### config.mk
export PLATFORM = ihp-sg13g2
export DESIGN_NAME = sae_stream_ctrl
export DESIGN_NICKNAME = d
export VERILOG_FILES = /design/src/rtl/sae_stream_ctrl.sv
export SDC_FILE = /design/constraint.sdc
export NUM_CORES = 1
export LEC_CHECK = 0
export ABC_AREA = 0
export BUFFER_PORTS_ARGS = -buffer_cell sg13g2_buf_4
export CAP_MARGIN = 40
export CORE_ASPECT_RATIO = 1.5
export CORE_UTILIZATION = 55
export CTS_CLUSTER_SIZE = 6
export DETAILED_ROUTE_END_ITERATION = 16
export HOLD_SLACK_MARGIN = 0.08
export PLACE_DENSITY = 0.78
export RECOVER_POWER = 50
export SETUP_SLACK_MARGIN = 0.4
export SYNTH_ARGS = -nofsm -noshare
export SYNTH_HDL_FRONTEND = slang
export SYNTH_SLANG_ARGS = --single-unit
### constraint.sdc
create_clock -name clk -period 2.99 [get_ports clk]
set_clock_uncertainty 0.1 [all_clocks]
set_input_delay 0.598 -clock clk [delete_from_list [all_inputs] [get_ports clk]]
set_output_delay 0.598 -clock clk [all_outputs]
set_load 0.01 [all_outputs]
### src/rtl/sae_stream_ctrl.sv
// Byte-stream sequencer for the single-byte SAE core: FIFO-buffers host bytes, pulses each into the core, returns results.
// Optional SAE_STREAM_CNT_EN adds saturating done/drop counters.
module sae_stream_ctrl #(
  parameter int DEPTH   = 8,
  parameter int TIMEOUT = 16
) (
  input  logic       clk,
  input  logic       reset,
  input  logic       cfg_load,
  input  logic [1:0] cfg_mode,
  input  logic [7:0] cfg_key,
  input  logic       in_valid,
  input  logic [7:0] in_data,
  output logic       in_ready,
  output logic [1:0] core_mode,
  output logic [7:0] core_data,
  output logic [7:0] core_key,
  output logic       core_valid,
  input  logic [7:0] core_result,
  input  logic       core_result_ready,
  input  logic       core_key_err,
  output logic       out_valid,
  output logic [7:0] out_data,
  input  logic       out_ready,
  output logic       err_key,
  output logic       err_timeout,
  output logic       busy
`ifdef SAE_STREAM_CNT_EN
  ,
  output logic [15:0] cnt_done,
  output logic [15:0] cnt_drop
`endif
);

  localparam int AW = $clog2(DEPTH);
  localparam int TW = $clog2(TIMEOUT + 1);

  localparam logic [2:0] S_IDLE   = 3'd0;
  localparam logic [2:0] S_ISSUE  = 3'd1;
  localparam logic [2:0] S_SETTLE = 3'd2;
  localparam logic [2:0] S_WAIT   = 3'd3;
  localparam logic [2:0] S_HOLD   = 3'd4;
  localparam logic [2:0] S_ERR    = 3'd5;

  logic [2:0]    state_q, state_d;
  logic [AW-1:0] wr_ptr_q, wr_ptr_d, rd_ptr_q, rd_ptr_d;
  logic [AW:0]   count_q, count_d;
  logic [7:0]    mem_q [DEPTH];
  logic [1:0]    mode_q, mode_d;
  logic [7:0]    key_q, key_d;
  logic [7:0]    core_data_q, core_data_d;
  logic [7:0]    out_data_q, out_data_d;
  logic          err_key_q, err_key_d;
  logic          err_timeout_q, err_timeout_d;
  logic [TW-1:0] tmo_q, tmo_d;

  logic empty, full, push, pop, flush;

  assign empty    = (count_q == '0);
  assign full     = (count_q == (AW+1)'(DEPTH));
  assign in_ready = !full && (state_q != S_ERR);
  assign push     = in_valid && in_ready;

  always_comb begin
    state_d       = state_q;
    mode_d        = mode_q;
    key_d         = key_q;
    core_data_d   = core_data_q;
    out_data_d    = out_data_q;
    err_key_d     = err_key_q;
    err_timeout_d = err_timeout_q;
    tmo_d         = tmo_q;
    pop           = 1'b0;
    flush         = 1'b0;
    case (state_q)
      S_IDLE: begin
        if (cfg_load && empty) begin
          mode_d = cfg_mode;
          key_d  = cfg_key;
        end else if (!empty) begin
          pop = 1'b1;
          // Mode 00 sessions just drain the FIFO without touching the core.
          if (mode_q != 2'b00) begin
            core_data_d = mem_q[rd_ptr_q];
            state_d     = S_ISSUE;
          end
        end
      end
      S_ISSUE:  state_d = S_SETTLE;
      S_SETTLE: begin
        tmo_d   = '0;
        state_d = S_WAIT;
      end
      S_WAIT: begin
        if (core_key_err) begin
          err_key_d = 1'b1;
          state_d   = S_ERR;
        end else if (core_result_ready) begin
          out_data_d = core_result;
          state_d    = S_HOLD;
        end else if (tmo_q == TW'(TIMEOUT - 1)) begin
          err_timeout_d = 1'b1;
          state_d       = S_ERR;
        end else begin
          tmo_d = tmo_q + TW'(1);
        end
      end
      S_HOLD: if (out_ready) state_d = S_IDLE;
      S_ERR: begin
        if (cfg_load) begin
          mode_d        = cfg_mode;
          key_d         = cfg_key;
          flush         = 1'b1;
          err_key_d     = 1'b0;
          err_timeout_d = 1'b0;
          state_d       = S_IDLE;
        end
      end
      default: state_d = S_IDLE;
    endcase

    wr_ptr_d = wr_ptr_q + AW'(push);
    if (flush) begin
      rd_ptr_d = wr_ptr_q;
      count_d  = '0;
    end else begin
      rd_ptr_d = rd_ptr_q + AW'(pop);
      count_d  = count_q + (AW+1)'(push) - (AW+1)'(pop);
    end
  end

  always_ff @(posedge clk) begin
    if (reset) begin
      state_q       <= S_IDLE;
      wr_ptr_q      <= '0;
      rd_ptr_q      <= '0;
      count_q       <= '0;
      mode_q        <= '0;
      key_q         <= '0;
      core_data_q   <= '0;
      out_data_q    <= '0;
      err_key_q     <= 1'b0;
      err_timeout_q <= 1'b0;
      tmo_q         <= '0;
    end else begin
      state_q       <= state_d;
      wr_ptr_q      <= wr_ptr_d;
      rd_ptr_q      <= rd_ptr_d;
      count_q       <= count_d;
      mode_q        <= mode_d;
      key_q         <= key_d;
      core_data_q   <= core_data_d;
      out_data_q    <= out_data_d;
      err_key_q     <= err_key_d;
      err_timeout_q <= err_timeout_d;
      tmo_q         <= tmo_d;
    end
  end

  always_ff @(posedge clk) begin
    if (push) mem_q[wr_ptr_q] <= in_data;
  end

  assign core_mode   = mode_q;
  assign core_key    = key_q;
  assign core_data   = core_data_q;
  assign core_valid  = (state_q == S_ISSUE);
  assign out_valid   = (state_q == S_HOLD);
  assign out_data    = out_data_q;
  assign err_key     = err_key_q;
  assign err_timeout = err_timeout_q;
  assign busy        = (state_q != S_IDLE) || !empty;

`ifdef SAE_STREAM_CNT_EN
  logic [15:0] cnt_done_q, cnt_done_d, cnt_drop_q, cnt_drop_d;
  logic        cfg_acc;
  logic [AW:0] drop_amt;
  logic [16:0] drop_sum;

  // An accepted cfg_load restarts both counts; bytes flushed by it count toward the new session.
  always_comb begin
    cfg_acc  = cfg_load && ((state_q == S_IDLE && empty) || state_q == S_ERR);
    drop_amt = '0;
    if (flush)
      drop_amt = count_q;
    else if (state_q == S_IDLE && !empty && mode_q == 2'b00)
      drop_amt = (AW+1)'(1);
    else if (state_q == S_WAIT && state_d == S_ERR)
      drop_amt = (AW+1)'(1);
    drop_sum   = (cfg_acc ? 17'd0 : {1'b0, cnt_drop_q}) + 17'(drop_amt);
    cnt_drop_d = drop_sum[16] ? 16'hFFFF : drop_sum[15:0];
    cnt_done_d = cfg_acc ? 16'd0 : cnt_done_q;
    if (out_valid && out_ready && cnt_done_q != 16'hFFFF)
      cnt_done_d = cnt_done_q + 16'd1;
  end

  always_ff @(posedge clk) begin
    if (reset) begin
      cnt_done_q <= '0;
      cnt_drop_q <= '0;
    end else begin
      cnt_done_q <= cnt_done_d;
      cnt_drop_q <= cnt_drop_d;
    end
  end

  assign cnt_done = cnt_done_q;
  assign cnt_drop = cnt_drop_q;
`endif

endmodule

==> PnR_summary.wiki, run 1 <==
{| class="wikitable"
! Metric !! Value
|-
| Switching power summed over all nets || 915 uW
|-
| Layout overhead on the synthesized area || 22.7%
|-
| Synth warn || 1
|-
| Residual overflow from global routing || 0
|-
| Total track usage || 0.0829
|-
| Cell type of the slowest stage on the worst timing path || sg13g2_nor4_1
|-
| Ant diodes || 0
|-
| Post-route Metal2 wirelength || 9130 microns
|-
| Pre-CTS setup slack || 0.874 ns
|-
| TritonCTS clock tree || done
|-
| Most frequent cells in the layout || sg13g2_dfrbpq_1, sg13g2_tiehi, sg13g2_mux2_1, sg13g2_buf_4, sg13g2_buf_1
|-
| Die height || 196 microns
|-
| Unique cell type count in the Yosys netlist || 34
|-
| Clock buffers created by TritonCTS || 17
|-
| Required arrival time at the worst endpoint || 2.29 ns
|-
| Total setup violations reported at the end of the flow || 0
|-
| Worst-margin pin slew || 0.820 ns
|-
| TritonCTS sink count || 110
|-
| Final instance count without filler cells || 613
|-
| Final Total Pwr || 4580 uW
|-
| Proportion of layout cells with a drive suffix above 1 || 0.0881
|-
| Cell accounting for the most synthesized area || sg13g2_dfrbpq_1
|-
| Row count || 42
|-
| Initial antenna violation count || 0
|-
| Failing checks || fanout limit
|-
| Count of pins over their slew limit || 0
|-
| Launching element type of the critical path || flop
|-
| Hold path start || err_key
|-
| Critical path origin || count_q[2]
|-
| Cell count after synthesis || 439
|-
| Top FF cell, synth || sg13g2_dfrbpq_1
|-
| IO Port Bufs || 64
|-
| Tap cells || 0
|-
| Number of flip-flops and latches in the synthesized netlist || 110
|-
| Pint || 3660 uW
|-
| Summed area of non-filler cells in the final layout || 0.0117 sq mm
|-
| Detailed-route via count || 3581
|-
| Post-detailed-placement cell area || 0.0111 sq mm
|-
| Synthesized cell area || 0.00956 sq mm
|-
| Net total in the final layout || 646
|-
| Peak supply drop || 3930 uV
|-
| Power density over the cells || 390 mW/mm^2
|-
| Number of detailed-route iterations in the first pass || 4
|-
| Buffer count from post-CTS setup fixing || 0
|-
| Metal3 routed wirelength || 6560 microns
|-
| Final cycle utilization of the critical path || 0.678
|-
| Worst r2r src || count_q[2]
|-
| Starting Density || 0.562
|-
| Placed Instances || 594
|-
| RSZ-0062 raised after global routing || false
|-
| Number of global-route vias before repair || 3804
|-
| Depth of the CTS H-tree || 4
|-
| DRC viols || 0
|-
| Root buffer selected by CTS || sg13g2_buf_8
|-
| Clock edge transition at the registers on the reported setup and hold paths || 0.03 ns
|-
| Number of resized instances in the post-cts repair step || 0
|-
| Sum of Metal4 wire segment lengths after detailed routing || 397 microns
|-
| Largest stage delay on the critical path || 0.47 ns
|-
| Violation count after the first detailed-route iteration || 154
|-
| Global-route wire length before repair || 25700 microns
|-
| Avg Cell Area, Syn || 21.8 sq um
|-
| Main area contributors after synthesis || sg13g2_dfrbpq_1, sg13g2_mux2_1, sg13g2_mux4_1, sg13g2_a21oi_1, sg13g2_o21ai_1
|-
| Max-fanout violation count || 1
|-
| Portion of total power attributed to sequential cells || 0.548
|-
| Data arrival time of the critical path || 1.33 ns
|-
| Sort of element at the end of the critical path || primary output
|-
| Cell leakage power || 0.405 uW
|-
| Count of pins on the block boundary || 65
|-
| Part of the total power dissipated in combinational logic || 0.188
|-
| Placeable core region || 0.0170 sq mm
|-
| Series of cell instances along the critical path || nor4_1 > and2_1 > inv_1 > buf_4
|-
| Type of the worst setup path || flop to primary output
|-
| Clock latency reported for the late side of the worst-skew pair || 0.30 ns
|-
| Max-cap check violation count || 0
|-
| Fraction of post-synthesis cell area in the top cell type by area || 0.564
|-
| Net switching share of the total power || 0.200
|-
| TNS Setup || 0 ns
|-
| DP HPWL || 12200 microns
|-
| Sequential cell area fraction in the yosys report || 0.564
|-
| Gp weighted congestion || 0.475
|-
| Class of the most critical hold timing path || flop to flop
|-
| Wirelength, routed || 16100 microns
|-
| Slew headroom || 0.673
|-
| Number of hold buffers added after cts || 0
|-
| Number of vias per cell || 5.84
|-
| Final critical-path required period || 2.03 ns
|-
| Final ANT Viol Nets || 0
|-
| Maximum fanout encountered on the critical timing path || 6
|-
| Wire length per cell || 26.3 microns
|-
| Largest net degree at the start of global routing || 17
|-
| Status || complete, but fails checks
|-
| Endpoints failing hold || 0
|-
| Setup slack after layout || 0.963 ns
|-
| Clk network pwr share || 0.264
|-
| Horizontal extent of the die || 143 microns
|-
| Peak Freq || 493 MHz
|-
| Die area || 0.0280 sq mm
|-
| Buffers from clock root to sink, at most || 2
|}
==> cells in the mapped netlist, types with 2 or more instances <==
cell type,count
sg13g2_nand2_1,26
sg13g2_or2_1,3
sg13g2_nand2b_1,7
sg13g2_nor2_2,2
sg13g2_nand4_1,3
sg13g2_nor3_1,16
sg13g2_buf_1,16
sg13g2_and2_1,15
sg13g2_buf_2,15
sg13g2_xnor2_1,7
sg13g2_inv_1,11
sg13g2_mux4_1,16
sg13g2_nor2_1,22
sg13g2_buf_4,6
sg13g2_mux2_1,78
sg13g2_dfrbpq_1,110
sg13g2_a21oi_1,30
sg13g2_xor2_1,3
sg13g2_nand3_1,3
sg13g2_nor2b_1,12
sg13g2_a221oi_1,3
sg13g2_o21ai_1,23
==> power by group through the flow <==
stage          clock, uW  sequential, uW  combinational, uW
6_report            1210            2510                859
2_1_floorplan          0            2490                664
4_1_cts             1230            2520                892
3_5_place_dp           0            2540                880
3_3_place_gp           0            2520                861
5_1_grt             1270            2530                949
==> area by class of cell <==
type                    count  area (sq um)
fillers                   769          5270
multi-input cells         279          3720
clock buffers              17           749
tie cells                 110           798
flip-flops and latches    110          5390
repair buffers             84           994
inverters                  11          59.9
clock inverters             2          10.9
==> sequential cells by signal (all words and copies together), names as in the netlist <==
| register | flops |
|---|---|
| err_timeout | 1 |
| mem_q | 64 |
| rd_ptr_q | 3 |
| out_data | 8 |
| state_q | 3 |
| err_key | 1 |
| core_data | 8 |
| core_key | 8 |
| tmo_q | 5 |
| wr_ptr_q | 3 |
| count_q | 4 |
| core_mode | 2 |
==> worst paths after layout <==
path                            slack, ns  cells after the start     endpoint
worst min register to register       0.18                      2      err_key
worst min-delay path                 0.18                      2      err_key
worst max-delay path                 0.96                      4         busy
worst max register to register       1.19                      5  mem_q[0][4]
==> worst max-delay path: cells and delay by family, from the launching register on <==
kind          cells  cell delay (ns)
simple gates      2             0.68
buf+inv           2             0.13
flops             1             0.22
==> per-layer routing <==
metal	track usage	up-vias	part of all wire
Metal1	-	1872	-
Metal2	0.214	1654	0.57
Metal3	0.122	55	0.41
Metal4	0.00512	0	0.025
Metal5	0	-	0
==> logic make-up (layout without fill, tap and decap cells) <==
| family | count (synthesis) | in the layout | synth area share |
|---|---|---|---|
| other | 1 | 110 | 0.000759 |
| flip-flops | 110 | 110 | 0.564 |
| AO/OA/AOI/OAI | 58 | 58 | 0.0573 |
| multiplexers | 94 | 94 | 0.212 |
| buffers and inverters | 49 | 114 | 0.0442 |
| XOR/XNOR | 10 | 10 | 0.0152 |
| AND/OR/NAND/NOR | 117 | 117 | 0.107 |
==> stage by stage <==
stage	utilization	hold WS, ns
global route	0.690	0.197
CTS	0.695	0.187
detailed placement	0.651	0.179
finish	0.690	0.177
global placement	0.651	0.176
floorplan	-	0.171
(Power assumes the default switching activity.)
==> run 2: changes to the inputs <==
- clock period: 2.99 -> 2 ns (I/O delays scaled with it)
==> PnR_summary.wiki, run 2 (synthesis gave the netlist of run 1 again) <==
{| class="wikitable"
! Metric !! Value
|-
| Status || complete, but fails checks
|-
| Failing checks || fanout limit
|-
| Setup slack after layout || 0.388 ns (-0.575 ns)
|-
| Critical path endpoint || core_data[6]
|-
| Initial antenna violation count || 0 (unchanged)
|-
| Area of the multi-input gates || 0.00374 sq mm (+0.49%)
|-
| DP HPWL || 12200 microns (+0.38%)
|-
| Final core utilization || 0.694 (+0.00384)
|-
| Depth of the CTS H-tree || 4 (unchanged)
|-
| Max-fanout violation count || 1 (unchanged)
|-
| Wire length per cell || 26.1 microns (-0.51%)
|-
| Count of pins on the block boundary || 65 (unchanged)
|-
| DRC viols || 0 (unchanged)
|-
| Gp weighted congestion || 0.477 (+0.25%)
|-
| RSZ-0062 raised after global routing || false
|-
| Endpoints failing hold || 0 (unchanged)
|-
| Launching element type of the critical path || flop
|-
| Register-to-register setup slack || 0.39 ns (-0.80 ns)
|-
| Kind of cell adding the most delay to the critical path || buffers and inverters
|-
| Detailed-route via count || 3573 (-0.22%)
|-
| Largest register FFs || 64 (unchanged)
|-
| TNS Setup || 0 ns (unchanged)
|-
| Critical path depth || 5 (+1)
|-
| Cell leakage power || 0.399 uW (-1.3%)
|-
| Global-route wire length before repair || 25500 microns (-0.78%)
|-
| Net total in the final layout || 652 (+0.93%)
|-
| Number of hold buffers added after cts || 0 (unchanged)
|-
| Fill count || 775 (+0.78%)
|-
| Series of cell instances along the critical path || buf_1 > mux4_1 > nor2b_1 > a21oi_1 > o21ai_1
|-
| TritonCTS clock tree || done
|-
| Sort of element at the end of the critical path || flop
|-
| Required arrival time at the worst endpoint || 2.06 ns (-0.23 ns)
|-
| Proportion of layout cells with a drive suffix above 1 || 0.0953 (+0.00722)
|-
| Most frequent cells in the layout || sg13g2_tiehi, sg13g2_dfrbpq_1, sg13g2_mux2_1, sg13g2_buf_4, sg13g2_buf_1
|-
| Worst r2r src || rd_ptr_q[2]
|-
| Pint || 5490 uW (+50%)
|-
| Number of vias per cell || 5.77 (-1.2%)
|-
| Largest net degree at the start of global routing || 17 (unchanged)
|-
| Placeable core region || 0.0170 sq mm (unchanged)
|-
| Worst path buffer plus inverter count || 1 (-1)
|-
| Horizontal extent of the die || 143 microns (unchanged)
|-
| Switching power summed over all nets || 1360 uW (+49%)
|-
| Violation count after the first detailed-route iteration || 197 (+28%)
|-
| Tap cells || 0 (unchanged)
|-
| Peak Freq || 620 MHz
|-
| Number of detailed-route iterations in the first pass || 4 (unchanged)
|-
| Peak supply drop || 5740 uV (+46%)
|-
| Wirelength, routed || 16200 microns (+0.47%)
|-
| Type of the worst setup path || flop to flop
|-
| Critical path origin || rd_ptr_q[2]
|-
| Ant diodes || 0 (unchanged)
|-
| Capturing point of the worst reg2reg path || core_data[6]
|-
| Starting Density || 0.562 (unchanged)
|-
| TritonCTS sink count || 110 (unchanged)
|-
| Final critical-path required period || 1.61 ns
|-
| Largest reg by FF count || mem_q
|-
| Data arrival time of the critical path || 1.68 ns (+0.35 ns)
|-
| Number of global-route vias before repair || 3734 (-1.8%)
|-
| Buffers from clock root to sink, at most || 2 (unchanged)
|-
| Cell type of the slowest stage on the worst timing path || sg13g2_buf_1
|-
| Residual overflow from global routing || 0 (unchanged)
|-
| Slew headroom || 0.820 (+0.147)
|-
| Power density over the cells || 582 mW/mm^2 (+49%)
|-
| Maximum fanout encountered on the critical timing path || 8 (+2)
|-
| Pre-CTS setup slack || 0.372 ns (-0.502 ns)
|-
| Clk network pwr share || 0.263 (about the same)
|-
| Class of the most critical hold timing path || primary input to flop
|-
| Die height || 196 microns (unchanged)
|-
| Clock edge transition at the registers on the reported setup and hold paths || 0.03 ns (about the same)
|-
| Most common cell after layout, fill and taps aside || sg13g2_tiehi
|-
| Total setup violations reported at the end of the flow || 0 (unchanged)
|-
| Net switching share of the total power || 0.199 (-0.00133)
|-
| IO Port Bufs || 64 (unchanged)
|-
| Count of pins over their slew limit || 0 (unchanged)
|-
| Die area || 0.0280 sq mm (unchanged)
|-
| Total track usage || 0.0820 (-0.000932)
|-
| Portion of total power attributed to sequential cells || 0.548 (about the same)
|-
| Part of the total power dissipated in combinational logic || 0.189 (about the same)
|-
| Root buffer selected by CTS || sg13g2_buf_8
|-
| Number of cells on the worst reg-to-reg path || 5 (unchanged)
|-
| Largest stage delay on the critical path || 0.42 ns (-0.05 ns)
|-
| Max-cap check violation count || 0 (unchanged)
|-
| Final ANT Viol Nets || 0 (unchanged)
|-
| Final cycle utilization of the critical path || 0.806
|-
| Layout overhead on the synthesized area || 23.3%
|-
| Row count || 42 (unchanged)
|-
| Clock latency reported for the late side of the worst-skew pair || 0.31 ns (about the same)
|-
| Clock buffers created by TritonCTS || 17 (unchanged)
|-
| Worst-margin pin slew || 0.451 ns (-0.369 ns)
|-
| Sequential cell area in the final layout || 0.00539 sq mm (about the same)
|}
## run 2: stage by stage
stage	hold slack, ns	std cells	total power [uW]	cell area [sq um]
floorplan	0.171	548	4720	10300
global placement	0.177	600	5070	11100
detailed placement	0.179	600	5110	11100
CTS	0.136	619	6930	11900
global route	0.115	619	7120	11800
finish	0.162	619	6860	11800
## run 2: worst min-delay path by stage
stage / start / endpoint / slack [ns] / cells after the start
4_1_cts: core_result[2] / out_data[2] / 0.14 / 3
3_5_place_dp: err_key / err_key / 0.18 / 2
3_3_place_gp: err_key / err_key / 0.18 / 2
2_1_floorplan: tmo_q[4] / tmo_q[4] / 0.17 / 2
6_report: core_result[2] / out_data[2] / 0.16 / 3
5_1_grt: core_result[1] / out_data[1] / 0.12 / 3
## run 2: layout make-up
class	count	area share
tie cells	110	0.0677
clock inverters	2	0.000924
flip-flops and latches	110	0.457
clock buffers	17	0.0636
multi-input cells	279	0.317
inverters	11	0.00508
repair buffers	90	0.0882
## run 2: worst reg2reg max path, stage by stage (launching register included)
cell and delay (ns):
sg13g2_dfrbpq_1 0.40, sg13g2_buf_1 0.42, sg13g2_mux4_1 0.33, sg13g2_nor2b_1 0.08
sg13g2_a21oi_1 0.08, sg13g2_o21ai_1 0.07
## run 2: routing by layer
layer	GRT usage	vias to the layer above	wire [microns]
Metal4	0.00336	3	596
Metal1	-	1877	-
Metal5	0	-	42
Metal3	0.113	94	6330
Metal2	0.223	1599	9200
## run 2: power by group through the flow
stage | Combinational, uW | Sequential [uW] | Clock, uW
after floorplan | 993 | 3720 | 0
after global placement | 1300 | 3780 | 0
after detailed placement | 1320 | 3790 | 0
after CTS | 1340 | 3770 | 1820
after global routing | 1430 | 3790 | 1900
final | 1300 | 3760 | 1800
## run 2: timing repair
action	4_1_cts	5_1_grt
cloned	0	0
resized for setup	3	3
endpoints found under the setup margin	2	3
hold endpoints to repair	0	0
setup buffers	0	0
==> run 3: changes to the inputs <==
- clock period: 2 -> 1.6 ns (I/O delays scaled with it)
==> PnR_summary.wiki, run 3 (synthesis gave the netlist of run 1 again) <==
{| class="wikitable"
! Metric !! Value
|-
| Status || complete, but fails checks
|-
| Failing checks || fanout limit
|-
| Fill count || 680 (-12%)
|-
| Clock latency reported for the late side of the worst-skew pair || 0.30 ns (about the same)
|-
| Type of the worst setup path || flop to flop
|-
| Switching power summed over all nets || 1880 uW (+38%)
|-
| Die height || 196 microns (unchanged)
|-
| Number of hold buffers added after cts || 0 (unchanged)
|-
| Power density over the cells || 713 mW/mm^2 (+23%)
|-
| Number of global-route vias before repair || 3988 (+6.8%)
|-
| Final Total Pwr || 8990 uW (+31%)
|-
| Worst r2r src || count_q[0]
|-
| RSZ-0062 raised after global routing || true
|-
| Largest reg by FF count || mem_q
|-
| Worst-margin pin slew || 0.247 ns (-0.204 ns)
|-
| Wire length per cell || 27.6 microns (+5.5%)
|-
| Depth of the CTS H-tree || 4 (unchanged)
|-
| Pint || 7110 uW (+29%)
|-
| Max-fanout violation count || 1 (unchanged)
|-
| Final cycle utilization of the critical path || 0.895 (+0.0892)
|-
| Sequential cell area in the final layout || 0.00540 sq mm (+0.24%)
|-
| Final ANT Viol Nets || 0 (unchanged)
|-
| Largest register FFs || 64 (unchanged)
|-
| Max-cap check violation count || 0 (unchanged)
|-
| Total setup violations reported at the end of the flow || 0 (unchanged)
|-
| Net switching share of the total power || 0.209 (+0.0105)
|-
| Register-to-register setup slack || 0.17 ns (-0.22 ns)
|-
| Cell leakage power || 0.374 uW (-6.3%)
|-
| Data arrival time of the critical path || 1.50 ns (-0.18 ns)
|-
| Hold path start || core_result[5]
|-
| Net total in the final layout || 702 (+7.7%)
|-
| Launching element type of the critical path || flop
|-
| TritonCTS sink count || 110 (unchanged)
|-
| Violation count after the first detailed-route iteration || 240 (+22%)
|-
| Capturing point of the worst reg2reg path || mem_q[5][5]
|-
| TNS Setup || 0 ns (unchanged)
|-
| Total track usage || 0.0889 (+0.00688)
|-
| Worst hold path stage count || 3 (unchanged)
|-
| Wirelength, routed || 18400 microns (+14%)
|-
| Placeable core region || 0.0170 sq mm (unchanged)
|-
| Most frequent cells in the layout || sg13g2_tiehi, sg13g2_dfrbpq_1, sg13g2_mux2_1, sg13g2_buf_1, sg13g2_buf_4
|-
| Buffers from clock root to sink, at most || 2 (unchanged)
|-
| Part of the total power dissipated in combinational logic || 0.223 (+0.034)
|-
| Required arrival time at the worst endpoint || 1.67 ns (-0.39 ns)
|-
| Portion of total power attributed to sequential cells || 0.526 (-0.022)
|-
| Clk network pwr share || 0.251 (-0.012)
|-
| Area of the multi-input gates || 0.00384 sq mm (+2.8%)
|-
| Horizontal extent of the die || 143 microns (unchanged)
|-
| Detailed-route via count || 3897 (+9.1%)
|-
| TritonCTS clock tree || done
|-
| Proportion of layout cells with a drive suffix above 1 || 0.173 (+0.0781)
|-
| Sort of element at the end of the critical path || flop
|-
| Gp weighted congestion || 0.464 (-2.6%)
|-
| Residual overflow from global routing || 0 (unchanged)
|-
| Initial antenna violation count || 0 (unchanged)
|-
| Clock buffers created by TritonCTS || 17 (unchanged)
|-
| Hold Path Sink || out_data[5]
|-
| Slew headroom || 0.902 (+0.0815)
|-
| Class of the most critical hold timing path || primary input to flop
|-
| Largest net degree at the start of global routing || 17 (unchanged)
|-
| Most common cell after layout, fill and taps aside || sg13g2_tiehi
|-
| Global-route wire length before repair || 27800 microns (+8.8%)
|-
| Starting Density || 0.562 (unchanged)
|-
| Clock edge transition at the registers on the reported setup and hold paths || 0.03 ns (about the same)
|-
| Layout overhead on the synthesized area || 32.0%
|-
| Peak Freq || 698 MHz (+13%)
|-
| DP HPWL || 12400 microns (+1.5%)
|-
| Row count || 42 (unchanged)
|-
| Endpoints failing hold || 0 (unchanged)
|-
| Number of detailed-route iterations in the first pass || 4 (unchanged)
|-
| Count of pins over their slew limit || 0 (unchanged)
|-
| Count of pins on the block boundary || 65 (unchanged)
|-
| Ant diodes || 0 (unchanged)
|-
| Tap cells || 0 (unchanged)
|-
| Root buffer selected by CTS || sg13g2_buf_8
|-
| DRC viols || 0 (unchanged)
|-
| Peak supply drop || 8940 uV (+56%)
|-
| Number of vias per cell || 5.83 (+0.92%)
|-
| Maximum fanout encountered on the critical timing path || 8 (unchanged)
|-
| Final critical-path required period || 1.43 ns (-0.180 ns)
|-
| Number of cells on the worst reg-to-reg path || 9 (+4)
|-
| IO Port Bufs || 64 (unchanged)
|-
| Die area || 0.0280 sq mm (unchanged)
|}
==> run 3: repair_timing <==
action	in CTS	in global routing
pin swaps	12	28
endpoints found under the setup margin	102	104
resized for setup	62	28
setup buffers	31	17
==> run 3: worst max-delay path by stage <==
stage	startpoint	end	slack [ns]	cells after the start
floorplan	count_q[0]	core_mode[1]	0.40	7
finish	count_q[0]	mem_q[5][5]	0.17	9
global placement	in_valid	mem_q[3][6]	0.24	7
global route	count_q[0]	mem_q[5][5]	0.09	9
detailed placement	in_valid	mem_q[3][1]	0.21	7
CTS	count_q[3]	busy	0.25	4
==> run 3: through the flow <==
stage / std cells / hold WS, ns / utilization / area [sq um] / setup WS [ns]
after floorplan: 548 / 0.171 / - / 10400 / 0.400
after global placement: 602 / 0.176 / 0.656 / 11200 / 0.244
after detailed placement: 602 / 0.181 / 0.656 / 11200 / 0.212
after CTS: 652 / 0.0841 / 0.737 / 12500 / 0.250
after global routing: 669 / 0.0946 / 0.743 / 12600 / 0.0863
final: 669 / 0.0919 / 0.743 / 12600 / 0.168
==> run 3: critical path: stages, from the launching register on <==
cell	delay [ns]
sg13g2_dfrbpq_2	0.20
sg13g2_buf_8	0.08
sg13g2_nor2_2	0.04
sg13g2_buf_1	0.08
sg13g2_buf_2	0.07
sg13g2_a21oi_1	0.17
sg13g2_nand2_1	0.13
sg13g2_nor2_1	0.12
sg13g2_buf_8	0.13
sg13g2_mux2_1	0.17
==> run 3: area by class of cell <==
class                   count  share of cell area
multi-input cells         279               0.304
clock buffers              17              0.0594
flip-flops and latches    110               0.428
tie cells                 110              0.0633
clock inverters             2            0.000863
inverters                  11             0.00518
repair buffers            140               0.139
==> run 3: routing by layer <==
metal	part of all wire	global-route usage	vias to the layer above	wire [microns]
Metal5	0	0	-	0
Metal4	0.065	0.00753	0	1210
Metal3	0.36	0.115	155	6640
Metal2	0.57	0.246	1750	10600
Metal1	-	-	1992	-
==> run 3: power groups by stage <==
stage / clock network (uW) / logic [uW] / registers (uW)
floorplan: 0 / 1240 / 4650
global placement: 0 / 1630 / 4740
detailed placement: 0 / 1670 / 4760
CTS: 2280 / 1890 / 4730
global route: 2370 / 2180 / 4780
finish: 2260 / 2000 / 4730
